`config.mk`:
```
export PLATFORM = ihp-sg13g2
export DESIGN_NAME = regfile_read_arbiter
export DESIGN_NICKNAME = d
export VERILOG_FILES = /design/src/rtl/regfile_read_arbiter.sv
export SDC_FILE = /design/constraint.sdc
export NUM_CORES = 1
export LEC_CHECK = 0
export ABC_CLOCK_PERIOD_IN_PS = 1800
export BUFFER_PORTS_ARGS = -buffer_cell sg13g2_buf_2
export CORE_MARGIN = 20
export CORE_UTILIZATION = 45
export DETAILED_ROUTE_END_ITERATION = 8
export PLACE_DENSITY = 0.82
export SETUP_SLACK_MARGIN = 0.4
export SYNTH_ARGS = -nofsm -noshare
export SYNTH_HDL_FRONTEND = slang
export SYNTH_SLANG_ARGS = --single-unit
```
`constraint.sdc`:
```
create_clock -name clock -period 1.8 [get_ports clock]
set_input_delay 0.09 -clock clock [delete_from_list [all_inputs] [get_ports clock]]
set_output_delay 0.09 -clock clock [all_outputs]
set_load 0.1 [all_outputs]
```
`src/rtl/regfile_read_arbiter.sv`:
```
// Round-robin read-port arbiter: four requesters share one 32:1 register read mux.
// Latency: grant is combinational, response one cycle later. Backpressure: none; one read per cycle.
module regfile_read_arbiter #(
    parameter int NUM_REQ = 4
) (
    input  logic                 clock,
    input  logic                 ctrl_reset,
    input  logic [NUM_REQ-1:0]   req,
    input  logic [5*NUM_REQ-1:0] req_addr,
    output logic [NUM_REQ-1:0]   gnt,
    output logic [4:0]           port_sel,
    input  logic [31:0]          port_data,
    input  logic                 ctrl_writeEnable,
    input  logic [4:0]           ctrl_writeReg,
    input  logic [31:0]          data_writeReg,
    output logic                 rsp_valid,
    output logic [1:0]           rsp_id,
    output logic [31:0]          rsp_data
);

    logic [1:0]  ptr_q, ptr_d;
    logic        vld_q, vld_d;
    logic [1:0]  id_q, id_d;
    logic [31:0] data_q, data_d;

    logic [4:0]  addr [NUM_REQ];
    logic        gnt_any;
    logic [1:0]  gnt_idx;

    always_comb begin
        for (int k = 0; k < NUM_REQ; k++) begin
            addr[k] = req_addr[5*k +: 5];
        end
    end

    // Scan requesters starting at the pointer; first asserted one wins.
    always_comb begin
        logic [1:0] idx;
        idx     = '0;
        gnt_any = 1'b0;
        gnt_idx = '0;
        for (int i = 0; i < NUM_REQ; i++) begin
            idx = ptr_q + 2'(i);
            if (!gnt_any && req[idx]) begin
                gnt_any = 1'b1;
                gnt_idx = idx;
            end
        end
        if (!ctrl_reset) begin
            gnt_any = 1'b0;
        end
    end

    always_comb begin
        gnt      = '0;
        port_sel = '0;
        ptr_d    = ptr_q;
        vld_d    = gnt_any;
        id_d     = id_q;
        data_d   = data_q;
        if (gnt_any) begin
            gnt[gnt_idx] = 1'b1;
            port_sel     = addr[gnt_idx];
            ptr_d        = gnt_idx + 2'd1;
            id_d         = gnt_idx;
            // Register zero reads as zero; a same-cycle write to the selected register is forwarded.
            if (port_sel == 5'd0) begin
                data_d = '0;
            end else if (ctrl_writeEnable && (ctrl_writeReg == port_sel)) begin
                data_d = data_writeReg;
            end else begin
                data_d = port_data;
            end
        end
    end

    always_ff @(posedge clock) begin
        if (!ctrl_reset) begin
            ptr_q  <= '0;
            vld_q  <= 1'b0;
            id_q   <= '0;
            data_q <= '0;
        end else begin
            ptr_q  <= ptr_d;
            vld_q  <= vld_d;
            id_q   <= id_d;
            data_q <= data_d;
        end
    end

    assign rsp_valid = vld_q;
    assign rsp_id    = id_q;
    assign rsp_data  = data_q;

endmodule

```
==> results of run 1 <==
## repair_timing
item,CTS,global route
setup buffers,13,7
hold buffers,0,0
gates resized for setup,46,18
pin swaps,64,18
setup endpoints to repair,39,41
## placed cells by master, fill, tap and decap left out
| cell type | instances |
|---|---|
| nor3_1 | 1 |
| nor2_2 | 3 |
| nor2_1 | 1 |
| dfrbpq_1 | 35 |
| and2_2 | 1 |
| nand3_1 | 33 |
| buf_2 | 153 |
| nand4_1 | 33 |
| buf_16 | 3 |
| and4_2 | 1 |
| a22oi_1 | 2 |
| inv_1 | 14 |
| dfrbpq_2 | 2 |
| nor2b_1 | 4 |
| tiehi | 37 |
| a21oi_1 | 34 |
| buf_8 | 15 |
| xnor2_1 | 4 |
| nand2b_1 | 2 |
| and2_1 | 37 |
| or3_1 | 1 |
| nand2_2 | 3 |
| nor3_2 | 1 |
| xor2_1 | 2 |
| nor2b_2 | 1 |
| nand2_1 | 65 |
| o21ai_1 | 34 |
| nor4_2 | 1 |
| or2_1 | 1 |
| buf_1 | 44 |
| a21oi_2 | 2 |
| mux4_1 | 5 |
| nor4_1 | 1 |
| buf_4 | 13 |
## kinds of logic (layout without fill, tap and decap cells)
logic type	count (synthesis)	count (layout)	synth area share [%]
other	1	37	0.1491
muxes	5	5	3.914
xor gates and xnor gates	6	6	1.789
and+or+nand+nor	190	190	34.51
AOI/OAI and AO/OA	72	72	13.49
buffers and inverters	49	242	8.908
DFF	37	37	37.24
## path summary, 6_finish.rpt
| check | startpoint | end | cells after the start |
|---|---|---|---|
| worst max-delay path | ptr_q[0] | rsp_data[7] | 11 |
| worst min-delay path | ctrl_reset | rsp_id[1] | 2 |
| worst max register to register | ptr_q[0] | rsp_data[7] | 11 |
| worst min register to register | rsp_data[17] | rsp_data[17] | 2 |
## layout make-up
cell class              count  area [µm²]
clock inverters             3       16.33
flip-flops and latches     37        1816
inverters                  11       59.88
clock buffers              13       159.7
repair buffers            215        2226
tie cells                  37       268.5
multi-input cells         273        2658
fillers                   510        2985
## power by group through the flow
| stage | clock, mW | sequential, mW | combinational [mW] |
|---|---|---|---|
| floorplan | 0 | 1.49 | 0.503 |
| global placement | 0 | 1.25 | 0.974 |
| detailed placement | 0 | 1.25 | 0.993 |
| CTS | 0.422 | 1.24 | 1.11 |
| global route | 0.459 | 1.24 | 1.24 |
| finish | 0.422 | 1.24 | 1.19 |
## per-layer routing
layer	wire [µm]	share of wire (%)	vias up
Metal5	0	0	-
Metal4	820	5.4	0
Metal3	6207	41	133
Metal2	8170	54	1502
Metal1	-	-	1689
## sequential cells by signal, indices dropped and copies added (netlist names)
name and count:
ptr_q 2, rsp_data 32, rsp_valid 1, rsp_id 2
## critical path, cell delays in order (launching register included)
cell	delay, ns
dfrbpq_2	0.22
nor2b_2	0.04
or3_1	0.13
a22oi_1	0.13
buf_8	0.13
mux4_1	0.27
xnor2_1	0.13
nand4_1	0.18
buf_2	0.14
buf_8	0.09
o21ai_1	0.09
nand3_1	0.13
==> results.ini, run 1 <==
[floorplan]
die_area_um2 = 20740
num_rows = 26
coreArea_um2 = 10190
die_y_um = 144.0
taps = 0
chipWidth_um = 144.0
start_util_pct = 47.77
io_pins = 140

[sta]
tightestPinTransition_ns = 0.2575
slew_viol_final = 0
finalSetupTns_ns = -0.006356
rsz0062_at_grt = true
max-slew-margin-rel_pct = 89.73
hold_violations = 0
timing.hold.ws_ns = 0.04605
fmaxAchievable_ghz = 0.5536
setup_viol = 1
final.period_utilization_pct = 100.4
finClkSkew_ns = 0.01001
post-route-min-period_ns = 1.806
layout_setup_ws_ns = -0.006356
drv_fanout = 0

[yosys]
synth_top_area_share_pct = 37.24
netlist_area_um2 = 4868
ys_seq_area_share_pct = 37.24
synth-seq-cells = 37
syn_inst = 360
yosysMostFrequentCell = nand2_1
yosysTopAreaCell = dfrbpq_1
synth.area.top_cells = dfrbpq_1 (37%), nand2_1 (10%), nand4_1 (7.4%)
yosysWarnings = 1
yosysUniqueCellTypes = 27
yosys_most_used_dff = dfrbpq_1
ys_top_cells_by_count = nand2_1 (67), and2_1 (38), dfrbpq_1 (37)
syn-mean-instance-area_um2 = 13.52

[layout]
n_antenna_cell = 0
final_util_pct = 70.71
stdcell_area_um2 = 7205
area_growth_pct = 48.01
stdcell_count = 589
final_net_count = 680
drive_above_1_share_pct = 33.79

[pwr]
p_leak_nw = 240.3
power_frac_comb_pct = 41.7
power_mw = 2.849
power.internal_mw = 1.862
max-vdd-ir-drop_v = 0.004220
switching_power_mw = 0.9860
p_per_area_nw_per_um2 = 395.4
seq_power_share_pct = 43.5
share_clk_of_total_power_pct = 14.8
p_sw_share_pct = 34.61

[global_route]
grt.metal2_usage_pct = 24.65
top_usage_layer = Metal2
grt_pass1_vias = 3314
grt_use_metal4_pct = 0.02201
antenna_found_initial = 0
grt_max_degree = 9
grt-ovfl-total = 0
grt_pass1_wl_um = 21870
gr-usage-metal3_pct = 13.76
grt.total_usage_pct = 9.271

[route]
drt-initial-drc-count = 265
wl_per_cell_um = 25.80
num_vias = 3324
ant_nets = 0
vias_per_cell = 5.643
drc = 0
dr.pass1.iters = 5
wl_um = 15200

[placed_design]
dpl_worst_slack_ns = -0.05498
dp_hpwl_um = 11960
dp.cells = 553
portBuffers = 139
dpl-instance-area_um2 = 6514
gp_congestion = 0.5713

[hold_path]
min-delay-path-class = in2reg

[clock_tree]
h-tree-depth = 3
root_buffer = buf_4
cts.sinks = 37
clk_latency_ns = 0.23
cts_buffer_depth = 2
cts.clk_slew.worst_paths_ns = 0.05
cts_tree = done
cts_buffers = 9

[job]
drv_cap = 0

[setup_path]
rrSetupSlack_ns = -0.006
end_kind = register
cp-start-kind = register
arrival_ns = 1.90
crit_type = reg2reg
crit_required_ns = 1.89
worstPathMaxFanout = 8

[outcome]
violations = negative setup slack
status = finished, violations left

No activity file was read; power rests on OpenSTA's default activity.
==> inputs of run 2 (changes only) <==
--- a/config.mk
+++ b/config.mk
@@ -5,12 +5,13 @@
 export SDC_FILE = /design/constraint.sdc
 export NUM_CORES = 1
 export LEC_CHECK = 0
+export ABC_AREA = 1
 export ABC_CLOCK_PERIOD_IN_PS = 1800
 export BUFFER_PORTS_ARGS = -buffer_cell sg13g2_buf_2
 export CORE_MARGIN = 20
 export CORE_UTILIZATION = 45
 export DETAILED_ROUTE_END_ITERATION = 8
-export PLACE_DENSITY = 0.82
+export PLACE_DENSITY = 0.91
 export SETUP_SLACK_MARGIN = 0.4
 export SYNTH_ARGS = -nofsm -noshare
 export SYNTH_HDL_FRONTEND = slang
==> results.ini, run 2 <==
[sta]
fmaxAchievable_ghz = 0.4679
post-route-min-period_ns = 2.137
timing.hold.ws_ns = 0.03516
slew_viol_final = 0
max-slew-margin-rel_pct = 88.59
rsz0062_at_grt = true
drv_fanout = 0
setup_viol = 37
final.period_utilization_pct = 118.7
finalSetupTns_ns = -9.863
layout_setup_ws_ns = -0.3374
finClkSkew_ns = 0.004726
tightestPinTransition_ns = 0.2861
hold_violations = 0

[clock_tree]
cts_buffer_depth = 2
cts.clk_slew.worst_paths_ns = 0.05
cts_buffers = 9
cts.sinks = 37
cts_tree = done
clk_latency_ns = 0.23
h-tree-depth = 3
root_buffer = buf_4

[setup_path]
cp.buffers_inverters = 6
r2r_start = ptr_q[0]
worstPathMaxFanout = 7
crit_type = reg2reg
arrival_ns = 2.25
path_cells = buf_1, nand2_2, inv_1, nor2_2, nor2_2, nor2_2, nand3_1, nor2b_2, buf_2, nand3_1, nand2_1, nor2_2, nand2_1, nand2_1, nand2_2, nor2_2, buf_2, buf_8, buf_4, nand3_1, nand3_1, nand2_1
crit_required_ns = 1.91
cpLargestDelayFamily = simple AND/OR/NAND/NOR gates
startpoint = ptr_q[0]
cp-start-kind = register
crit_top_cell = nor2_2
end_kind = register
cp_slowest_cell = dfrbpq_2
max_stage_delay_ns = 0.22

[floorplan]
coreArea_um2 = 10680
die_area_um2 = 21080
start_util_pct = 46.62
die_y_um = 145.2
chipWidth_um = 145.2
taps = 0
io_pins = 140
num_rows = 27

[layout]
layout_common_cells = buf_2 (147), nand2_1 (129), inv_1 (93)
area_growth_pct = 61.48
final_common_cell = buf_2
n_antenna_cell = 0
final_net_count = 812
largest_reg_flops = 32
drive_above_1_share_pct = 36.48
stdcell_count = 721
n_fill_cell = 522

[global_route]
grt-ovfl-total = 0
grt_max_degree = 9
antenna_found_initial = 0
grt_pass1_vias = 3554
grt.total_usage_pct = 9.804
grt_pass1_wl_um = 23460

[pwr]
seq_power_share_pct = 24.4
switching_power_mw = 3.061
p_per_area_nw_per_um2 = 805.3
share_clk_of_total_power_pct = 6.4
p_sw_share_pct = 47.28
power_mw = 6.474
power_frac_comb_pct = 69.2
power.internal_mw = 3.413
max-vdd-ir-drop_v = 0.01563
p_leak_nw = 225.5

[placed_design]
gp_congestion = 0.6063
dp.cells = 689
portBuffers = 139
dpl_worst_slack_ns = -0.2531
dp_hpwl_um = 12760

[yosys]
netlist_area_um2 = 4979
synth.area.top_cells = dfrbpq_1 (36%), nand2_1 (23%), nand3_1 (14%)
yosysMostFrequentCell = nand2_1
ys_seq_area_share_pct = 36.41
yosys_most_used_dff = dfrbpq_1
synth_top_area_share_pct = 36.41
yosysUniqueCellTypes = 24
syn_inst = 457
synth-seq-cells = 37
yosysWarnings = 1
ys_top_cells_by_count = nand2_1 (160), inv_1 (91), nand3_1 (79)
syn-mean-instance-area_um2 = 10.89
yosysTopAreaCell = dfrbpq_1

[route]
ant_nets = 0
wl_um = 15760
vias_per_cell = 5.153
drt-initial-drc-count = 292
dr.pass1.iters = 5
wl_per_cell_um = 21.86
route.metal3.wl_um = 5867
drc = 0
wl_metal2_um = 8776
wl_metal4_um = 1116
num_vias = 3715

[job]
drv_cap = 0

[hold_path]
min-delay-path-class = in2reg
min_from = ctrl_reset

[outcome]
violations = negative setup slack
status = finished, violations left

## run 2: changes by cell type after synthesis, moves of 3 or more
cell	before	now
nor2b_1	5	1
nand4_1	33	1
nor2_1	4	36
o21ai_1	34	6
buf_8	4	1
mux4_1	5	0
nor2_2	0	4
buf_1	25	10
and2_1	38	0
nand3_1	33	79
inv_1	11	91
a21oi_1	36	3
nor3_1	2	6
nand2_1	67	160
## run 2: layout make-up
class	instances	area, µm²	share of cell area (%)
clock buffers	13	159.7	1.986
inverters	92	508.0	6.319
repair buffers	231	2551	31.73
clock inverters	3	16.33	0.2031
flip-flops and latches	37	1814	22.57
tie cells	37	268.5	3.340
multi-input cells	308	2722	33.85
## run 2: logic make-up (layout without fill, tap and decap cells)
logic type,Yosys count,in the layout,share of synthesized area (%)
buffers and inverters,111,339,13.59
other,1,37,0.1458
AOI/OAI and AO/OA,11,11,2.187
xor gates and xnor gates,3,3,0.8746
and+or+nand+nor,294,294,46.79
DFF,37,37,36.41
## run 2: path summary, 6_finish.rpt
check / to / cells after the start / slack (ns)
worst max-delay path: rsp_data[31] / 22 / -0.34
worst min-delay path: ptr_q[0] / 3 / 0.04
worst max register to register: rsp_data[31] / 22 / -0.34
worst min register to register: rsp_data[30] / 2 / 0.29
## run 2: metrics by stage
stage,instance area [µm²],util (%)
4_1_cts,7767,72.73
3_3_place_gp,7399,69.28
3_5_place_dp,7399,69.28
2_1_floorplan,5400,-
6_report,8040,75.28
5_1_grt,8040,75.28
## run 2: worst min-delay path, cell delays in order
cell	delay, ns
buf_2	0.06
o21ai_1	0.04
nor2_1	0.03
## run 2: power groups by stage
stage,logic (mW),registers (mW),clock network [mW]
floorplan,1.64,2.43,0
global placement,3.89,1.58,0
detailed placement,3.98,1.59,0
CTS,4.17,1.58,0.424
global route,4.74,1.60,0.457
finish,4.48,1.58,0.416
## run 2: per-layer routing
metal   track usage, %  vias to the layer above  share of wire, %
Metal5               0                        -                 0
Metal2           27.11                     1635                56
Metal4          0.5466                        0               7.1
Metal3           13.36                      189                37
Metal1               -                     1891                 -
## run 2: repair_timing
| action | in CTS | in global routing |
|---|---|---|
| resized for setup | 22 | 45 |
| endpoints found under the hold margin | 0 | 0 |
| setup buffers | 7 | 9 |
| setup endpoints to repair | 42 | 44 |
| pin swaps | 14 | 19 |
| hold buffers | 0 | 0 |
==> inputs of run 3 (changes only) <==
--- a/config.mk
+++ b/config.mk
@@ -10,8 +10,10 @@
 export BUFFER_PORTS_ARGS = -buffer_cell sg13g2_buf_2
 export CORE_MARGIN = 20
 export CORE_UTILIZATION = 45
+export CTS_CLUSTER_DIAMETER = 100
 export DETAILED_ROUTE_END_ITERATION = 8
 export PLACE_DENSITY = 0.91
+export REMOVE_ABC_BUFFERS = 1
 export SETUP_SLACK_MARGIN = 0.4
 export SYNTH_ARGS = -nofsm -noshare
 export SYNTH_HDL_FRONTEND = slang
==> results.ini, run 3 (same netlist as run 2, synthesis figures left out) <==
[floorplan]
start_util_pct = 46.62
num_rows = 27
chipWidth_um = 145.2
taps = 0
die_area_um2 = 21080
die_y_um = 145.2
coreArea_um2 = 10680
io_pins = 140

[layout]
multiInputGateArea_um2 = 2687
n_fill_cell = 493
area_growth_pct = 60.50
layout_common_cells = buf_2 (143), nand2_1 (133), inv_1 (92)
final_net_count = 820
final_common_cell = buf_2
largest_reg_flops = 32
drive_above_1_share_pct = 34.90
seq_area_um2 = 1814
n_antenna_cell = 0

[route]
drc = 0
vias_per_cell = 5.247
drt-initial-drc-count = 272
wl_per_cell_um = 22.34
wl_um = 16200
ant_nets = 0
num_vias = 3804
dr.pass1.iters = 4

[setup_path]
end_kind = register
cp-start-kind = register
path_cells = buf_8, xor2_1, nor2_2, nor2_2, nand2_1, nand3_1, nand2_2, nor2_2, nand2_1, nand2_1, nor2_2, nand2_1, nand3_1, nor2_2, buf_2, buf_8, buf_1, nand3_1, nand3_1, nand2_1
cp_slowest_cell = dfrbpq_2
worstPathMaxFanout = 8
arrival_ns = 2.29
crit_required_ns = 1.91
crit_type = reg2reg
max_stage_delay_ns = 0.24

[placed_design]
gp_congestion = 0.5912
portBuffers = 139
dp_hpwl_um = 12460

[sta]
max-slew-margin-rel_pct = 91.02
rsz0062_at_grt = true
hold_violations = 0
drv_fanout = 0
slew_viol_final = 0
tightestPinTransition_ns = 0.2251
post-route-min-period_ns = 2.179
timing.hold.ws_ns = 0.04317
setup_viol = 40
fmaxAchievable_ghz = 0.4589
finalSetupTns_ns = -12.23
finClkSkew_ns = 0.007726
layout_setup_ws_ns = -0.3793
final.period_utilization_pct = 121.1

[outcome]
violations = negative setup slack
status = finished, violations left

[global_route]
grt.total_usage_pct = 10.05
grt-ovfl-total = 0
grt_pass1_vias = 3683
antenna_found_initial = 0
grt_max_degree = 9
grt_pass1_wl_um = 23990

[clock_tree]
h-tree-depth = 3
cts_tree = done
cts.clk_slew.worst_paths_ns = 0.04
cts_buffer_depth = 2
cts.sinks = 37
root_buffer = buf_4
clk_latency_ns = 0.23
cts_buffers = 9

[hold_path]
min-delay-path-class = in2reg

[pwr]
power.internal_mw = 3.264
switching_power_mw = 3.062
share_clk_of_total_power_pct = 6.1
p_sw_share_pct = 48.40
p_leak_nw = 233.0
max-vdd-ir-drop_v = 0.01874
seq_power_share_pct = 25.0
p_per_area_nw_per_um2 = 791.8
power_frac_comb_pct = 69.0

[job]
drv_cap = 0

[run 3: metal layers]
metal   routed length (µm)  global-route usage [%]  up-vias
Metal5                  46                       0        -
Metal4                1708                   1.443        6
Metal3                5854                   13.46      232
Metal2                8587                   27.24     1663
Metal1                   -                       -     1903
[run 3: timing repair]
action / 4_1_cts / 5_1_grt
pin swaps: 7 / 11
setup buffers: 15 / 5
hold buffers: 0 / 0
gates resized for setup: 57 / 42
setup endpoints to repair: 44 / 45
[run 3: stage by stage]
stage	util [%]	worst slack (ns)	cells	cell area (µm²)	power, mW
after floorplan	-	-0.6175	474	5066	3.790
after global placement	67.07	-0.2449	693	7163	5.090
after detailed placement	67.07	-0.3200	693	7163	5.181
after CTS	72.24	-0.2256	720	7715	6.040
after global routing	74.82	-0.5422	725	7991	6.661
final	74.82	-0.3793	725	7991	6.327
[run 3: final cells by class]
class	count	area share (%)
repair buffers	239	32.13
clock buffers	9	1.635
inverters	92	6.335
tie cells	37	3.361
flip-flops and latches	37	22.71
multi-input cells	308	33.63
clock inverters	3	0.2044
[run 3: worst paths after layout]
path / from / end / slack, ns / cells after the start
worst max-delay path: ptr_q[0] / rsp_data[28] / -0.38 / 20
worst min-delay path: ctrl_reset / ptr_q[0] / 0.04 / 3
worst max register to register: ptr_q[0] / rsp_data[28] / -0.38 / 20
worst min register to register: rsp_data[12] / rsp_data[12] / 0.29 / 2
[run 3: power by group through the flow]
stage | registers (mW) | clock network, mW | logic [mW]
finish | 1.58 | 0.383 | 4.36
global route | 1.60 | 0.426 | 4.64
CTS | 1.58 | 0.394 | 4.07
detailed placement | 1.59 | 0 | 3.59
global placement | 1.58 | 0 | 3.51
floorplan | 2.43 | 0 | 1.36
[run 3: worst max-delay path: cells and delay by family (launching register included)]
family                    cells  cell delay [ns]
buffers and inverters         4             0.40
DFF                           1             0.24
and+or+nand+nor              15             1.28
xor gates and xnor gates      1             0.16
